===== src/rtl/alu_reservation_station_pkg.sv =====
// Shared widths, opcodes and bundle types for the
// ALU reservation station, decoder and ROB.
package alu_reservation_station_pkg;

  localparam int OPCODE_LENGTH = 6;
  localparam int REORDER_BUFFER_SIZE_LOG = 4;
  localparam int FUNCTION_UNIT_NUMBER = 16;
  localparam int FUNCTION_UNIT_NUMBER_LOG = 4;
  localparam int XLEN = 32;

  typedef logic [OPCODE_LENGTH-1:0] opcode_t;
  typedef logic [REORDER_BUFFER_SIZE_LOG-1:0] rob_pos_t;
  typedef logic [FUNCTION_UNIT_NUMBER_LOG-1:0] tag_t;
  typedef logic [XLEN-1:0] word_t;

  localparam opcode_t OPCODE_NOP  = 6'd0;
  localparam opcode_t OPCODE_ADD  = 6'd1;
  localparam opcode_t OPCODE_ADDI = 6'd2;
  localparam opcode_t OPCODE_SUB  = 6'd3;
  localparam opcode_t OPCODE_SUBI = 6'd4;
  localparam opcode_t OPCODE_MUL  = 6'd5;
  localparam opcode_t OPCODE_BGE  = 6'd6;
  localparam opcode_t OPCODE_SHL  = 6'd7;
  localparam opcode_t OPCODE_SHR  = 6'd8;

  typedef struct packed {
    logic     busy;
    rob_pos_t pos;
    word_t    value;
  } wb_t;

  // Tag 0 marks an operand that is already valid.
  function automatic word_t resolve(
    input tag_t  q,
    input word_t v,
    input word_t slot
  );
    return (q == '0) ? v : slot;
  endfunction

endpackage


===== src/rtl/alu_reservation_station_if.sv =====
// Issue-side inputs, CDB and ROB write-back of the
// ALU reservation station.
interface alu_reservation_station_if;
  import alu_reservation_station_pkg::*;

  opcode_t  op;
  rob_pos_t pos;
  tag_t     qi;
  word_t    vi;
  tag_t     qj;
  word_t    vj;
  tag_t     qk;
  word_t    vk;
  logic [FUNCTION_UNIT_NUMBER*XLEN-1:0] commonDataBus;

  logic     busy;
  rob_pos_t writeBuffer_position;
  word_t    writeBuffer_value;

  modport master (
    output op, pos,
    output qi, vi, qj, vj, qk, vk,
    output commonDataBus,
    input  busy,
    input  writeBuffer_position,
    input  writeBuffer_value
  );

  modport slave (
    input  op, pos,
    input  qi, vi, qj, vj, qk, vk,
    input  commonDataBus,
    output busy,
    output writeBuffer_position,
    output writeBuffer_value
  );

endinterface


===== src/rtl/alu_reservation_station_alu_core.sv =====
// Combinational integer ALU; valid flags a
// defined, non-NOP opcode.
module alu_core
  import alu_reservation_station_pkg::*;
(
  input  opcode_t op,
  input  word_t   a,
  input  word_t   b,
  output logic    valid,
  output word_t   result
);

  always_comb begin
    valid  = 1'b1;
    result = '0;
    unique case (1'b1)
      (op == OPCODE_ADD),
      (op == OPCODE_ADDI):
        result = a + b;
      (op == OPCODE_SUB),
      (op == OPCODE_SUBI):
        result = a - b;
      (op == OPCODE_MUL):
        result = a * b;
      // 0 means taken for the branch unit.
      (op == OPCODE_BGE):
        result = ($signed(a) >= $signed(b))
               ? 32'd0 : 32'd1;
      (op == OPCODE_SHL):
        result = a << b[4:0];
      (op == OPCODE_SHR):
        result = a >> b[4:0];
      default:
        valid = 1'b0;
    endcase
  end

endmodule


===== src/rtl/alu_reservation_station.sv =====
// Single-entry ALU reservation station: CDB operand
// forwarding, ALU, registered ROB write-back.
module alu_reservation_station
  import alu_reservation_station_pkg::*;
(
  input logic clk,
  input logic reset,
  alu_reservation_station_if.slave rs
);

  word_t slot [FUNCTION_UNIT_NUMBER];
  word_t opa;
  word_t opb;
  word_t res;
  logic  issue;
  wb_t   wb;
  logic  unused_third;

  for (genvar t = 0; t < FUNCTION_UNIT_NUMBER;
       t++) begin : g_slot
    assign slot[t] =
      rs.commonDataBus[XLEN*t +: XLEN];
  end

  assign opa = resolve(rs.qj, rs.vj, slot[rs.qj]);
  assign opb = resolve(rs.qk, rs.vk, slot[rs.qk]);

  // The third operand only matters to other units.
  assign unused_third = ^{rs.qi, rs.vi};

  alu_core u_alu (
    .op     (rs.op),
    .a      (opa),
    .b      (opb),
    .valid  (issue),
    .result (res)
  );

  always_ff @(posedge clk) begin
    if (!reset) begin
      wb <= '0;
    end else if (issue) begin
      wb.busy  <= 1'b1;
      wb.pos   <= rs.pos;
      wb.value <= res;
    end else begin
      wb.busy <= 1'b0;
    end
  end

  assign rs.busy                 = wb.busy;
  assign rs.writeBuffer_position = wb.pos;
  assign rs.writeBuffer_value    = wb.value;

endmodule


===== src/flat_wrapper.sv =====
// flat-port wrapper written by rule: the top's interface ports become plain ports
module alu_reservation_station_flat import alu_reservation_station_pkg::*;
  (clk, reset, rs_op, rs_pos, rs_qi, rs_vi, rs_qj, rs_vj, rs_qk, rs_vk, rs_commonDataBus, rs_busy, rs_writeBuffer_position, rs_writeBuffer_value);
  alu_reservation_station_if rs_i ();
  input logic clk;
  input logic reset;
  input wire logic [$bits(rs_i.op)-1:0] rs_op;
  input wire logic [$bits(rs_i.pos)-1:0] rs_pos;
  input wire logic [$bits(rs_i.qi)-1:0] rs_qi;
  input wire logic [$bits(rs_i.vi)-1:0] rs_vi;
  input wire logic [$bits(rs_i.qj)-1:0] rs_qj;
  input wire logic [$bits(rs_i.vj)-1:0] rs_vj;
  input wire logic [$bits(rs_i.qk)-1:0] rs_qk;
  input wire logic [$bits(rs_i.vk)-1:0] rs_vk;
  input wire logic [$bits(rs_i.commonDataBus)-1:0] rs_commonDataBus;
  output wire logic [$bits(rs_i.busy)-1:0] rs_busy;
  output wire logic [$bits(rs_i.writeBuffer_position)-1:0] rs_writeBuffer_position;
  output wire logic [$bits(rs_i.writeBuffer_value)-1:0] rs_writeBuffer_value;
  assign rs_i.op = rs_op;
  assign rs_i.pos = rs_pos;
  assign rs_i.qi = rs_qi;
  assign rs_i.vi = rs_vi;
  assign rs_i.qj = rs_qj;
  assign rs_i.vj = rs_vj;
  assign rs_i.qk = rs_qk;
  assign rs_i.vk = rs_vk;
  assign rs_i.commonDataBus = rs_commonDataBus;
  assign rs_busy = rs_i.busy;
  assign rs_writeBuffer_position = rs_i.writeBuffer_position;
  assign rs_writeBuffer_value = rs_i.writeBuffer_value;
  alu_reservation_station u_core (.clk(clk), .reset(reset), .rs(rs_i));
endmodule

===== config.mk =====
export PLATFORM = asap7
export DESIGN_NAME = alu_reservation_station_flat
export DESIGN_NICKNAME = d
export VERILOG_FILES = /design/src/rtl/alu_reservation_station_pkg.sv /design/src/rtl/alu_reservation_station_if.sv /design/src/rtl/alu_reservation_station_alu_core.sv /design/src/rtl/alu_reservation_station.sv /design/src/flat_wrapper.sv
export SDC_FILE = /design/constraint.sdc
export NUM_CORES = 2
export LEC_CHECK = 0
export ABC_CLOCK_PERIOD_IN_PS = 2240
export BUFFER_PORTS_ARGS = -buffer_cell BUFx2_ASAP7_75t_R
export CORE_ASPECT_RATIO = 0.8
export CORE_MARGIN = 1.5
export CORE_UTILIZATION = 60
export CORNER = TC
export DETAILED_ROUTE_END_ITERATION = 12
export PLACE_DENSITY = 0.88
export SLEW_MARGIN = 20
export SYNTH_ARGS = -nofsm -noshare
export SYNTH_HDL_FRONTEND = slang
export SYNTH_SLANG_ARGS = --single-unit

===== constraint.sdc =====
# times in ps, capacitances in fF
create_clock -name clk -period 2240 [get_ports clk]
set_clock_uncertainty 20 [all_clocks]
set_input_delay 336 -clock clk [delete_from_list [all_inputs] [get_ports clk]]
set_output_delay 336 -clock clk [all_outputs]
set_load 1 [all_outputs]

==> qor.yml <==
clock_network:
  cts_hold_buf: 0
  cts_resized: 0
  cts_htree_levels: 2
  cts_setup_buffers: 0
  clock-root-buffer: "BUFx8"
  cts_buffer_depth: 2
  clk_latency_ps: 48
  cts_tree: "done"
  clk_pin_slew_ps: 15
  cts-buffers-inserted: 5
  clock_sinks: 37
worst_setup_path:
  crit_path_frequent_cell: "FAx1"
  critPathLaunchType: "input pin"
  critPathMaxStageDelay_ps: 135
  required_ps: 2262
  critical_path_arrival_ps: 2033
  crit_path_end_kind: "flip-flop"
  crit_fanout: 107
  rrSetupSlack_ps: 2028
  crit_type: "input pin to flip-flop"
  cp_slowest_cell: "FAx1"
synthesis:
  netlist_top_cells_area: "FAx1, OA211x2, NAND2x1"
  netlist_instances: 5277
  synth.distinct_cells: 50
  syn-num-nets: 6312
  synth_top_cell_by_area: "FAx1"
  synth-seq-cells: 37
  synth.most_common_cell: "INVx1"
  ys.flop_type: "DFFHQNx1"
  async_reset_ff_share_pct: 0
  avgSynthCellArea_um2: 0.1014
  yosysTopAreaCellShare_pct: 15.38
  ys_warn_count: 1
  ys_seq_area_share_pct: 2.017
  synth_area_um2: 534.9
  synth_top_cells_by_count: "INVx1, NAND2x1, OA211x2"
worst_hold_path:
  hold_path_class: "flip-flop to flip-flop"
floorplan:
  rows: 98
  die-area_mm2: 0.001081
  ios: 669
  die_x_um: 36.38
  start_util_pct: 60.67
  coreArea_um2: 881.6
  die_y_um: 29.71
cells_and_area:
  multiInputGateArea_um2: 445.9
  fin_util_pct: 63.54
  drive_gt1_share_pct: 40.47
  nFillCells: 4464
  num-nets-final: 6569
  antenna_cells: 0
  syn2layout_area_growth_pct: 4.724
  register_area_um2: 10.79
global_routing:
  grt_max_degree: 139
  groute.usage.overall_pct: 19.01
  grt_pass1_vias: 44600
  overflow: 0
  grt_pass1_wl_mm: 25.65
drt:
  drc_errors: 0
  vias: 49680
  drt_first_iter_violations: 1748
  ant_nets: 0
  firstDrtPassIters: 5
  routed_wl_mm: 17.87
  viasPerCell: 8.593
  wl_per_cell_um: 3.091
timing:
  relSlewSlack_pct: 20.14
  period_needed_ps: 2011
  maxSlewViolCount: 0
  rsz0062_at_grt: "no"
  tns_ps: 0
  hold_viol: 0
  finalCritPeriodShare_pct: 89.80
  worst_pin_slew_ps: 255.6
  finalSetupViolCount: 0
  fmax_mhz: 497.2
placed_design:
  port-buffer-count: 632
  gp_congestion: 0.6731
  dpl.hpwl_mm: 14.38
run_status:
  status: "finished, final reports clean"
flow_run:
  cap_violations: 0
[layout by cell type (no fill, tap or decap), types with 12 or more instances in the layout]
master / instances
OR2x2: 248
INVx1: 935
AND4x1: 12
OA33x2: 26
BUFx6f: 12
BUFx2: 630
AO22x1: 18
MAJx2: 67
DFFHQNx1: 37
XOR2x2: 92
OA21x2: 135
OA211x2: 491
FAx1: 403
OR3x1: 178
AO32x1: 21
NOR2x1: 411
NAND2x1: 563
XNOR2x2: 187
AO221x1: 87
AND2x2: 248
AOI21x1: 49
BUFx3: 44
AND3x1: 110
AOI221x1: 28
AOI22x1: 15
OAI21x1: 33
AO21x1: 337
[stage by stage]
stage / cell area, um2 / hold slack, ps / setup WS [ps] / cells
after floorplan: 534.9 / 38.19 / 406.4 / 5277
after global placement: 557.0 / 55.47 / 273.2 / 5766
after detailed placement: 557.4 / 55.85 / 247.8 / 5767
after CTS: 558.9 / 56.18 / 300.2 / 5775
after global routing: 560.1 / 57.60 / 186.8 / 5781
final: 560.1 / 55.40 / 228.5 / 5781
[worst paths after layout]
check,cells past startpoint,end,startpoint
worst max register to register,4,u_core.rs.writeBuffer_value[27],u_core.rs.writeBuffer_value[29]
worst min-delay path,2,u_core.rs.writeBuffer_value[22],u_core.rs.writeBuffer_value[22]
worst min register to register,2,u_core.rs.writeBuffer_value[22],u_core.rs.writeBuffer_value[22]
worst max-delay path,38,u_core.rs.writeBuffer_value[31],rs_qk[0]
[cells by family after synthesis]
logic type,after synthesis,synth area share (%)
AO/OA/AOI/OAI,1290,27.78
XOR/XNOR,288,8.660
adder cells (fa/ha/maj),470,17.02
buffers and inverters,1387,14.62
flip-flops,37,2.017
AND/OR/NAND/NOR,1805,29.89
[final cells by class]
type | count | area share (%)
multi-input combinational | 3853 | 79.60
inverter | 945 | 7.411
clock inverter | 1 | 0.01301
sequential | 37 | 1.926
timing repair buffer | 692 | 9.511
tap | 246 | 1.281
clock buffer | 7 | 0.2551
[flip-flops by register name (all words and copies together), names as in the netlist]
register / flops
u_core.rs.writeBuffer_position: 4
u_core.rs.writeBuffer_value: 32
u_core.rs.busy: 1
[layer usage]
layer	wire length [um]	vias up	global-route usage [%]
M7	0	-	0
M6	71	0	0.08477
M5	1469	67	8.665
M4	4402	1080	12.83
M3	7733	6319	34.95
M2	4193	25410	37.86
M1	-	16800	-
[critical path, delay by kind of cell]
family	cells	cell delay (ps)
XOR/XNOR	3	117
adder cells (fa/ha/maj)	9	519
AO/OA/AOI/OAI	14	501
buffers and inverters	6	256
AND/OR/NAND/NOR	6	181
Power is left out: the tool's default activity adds up to more than one toggle a clock period on the data nets, which glitch-free logic cannot reach.
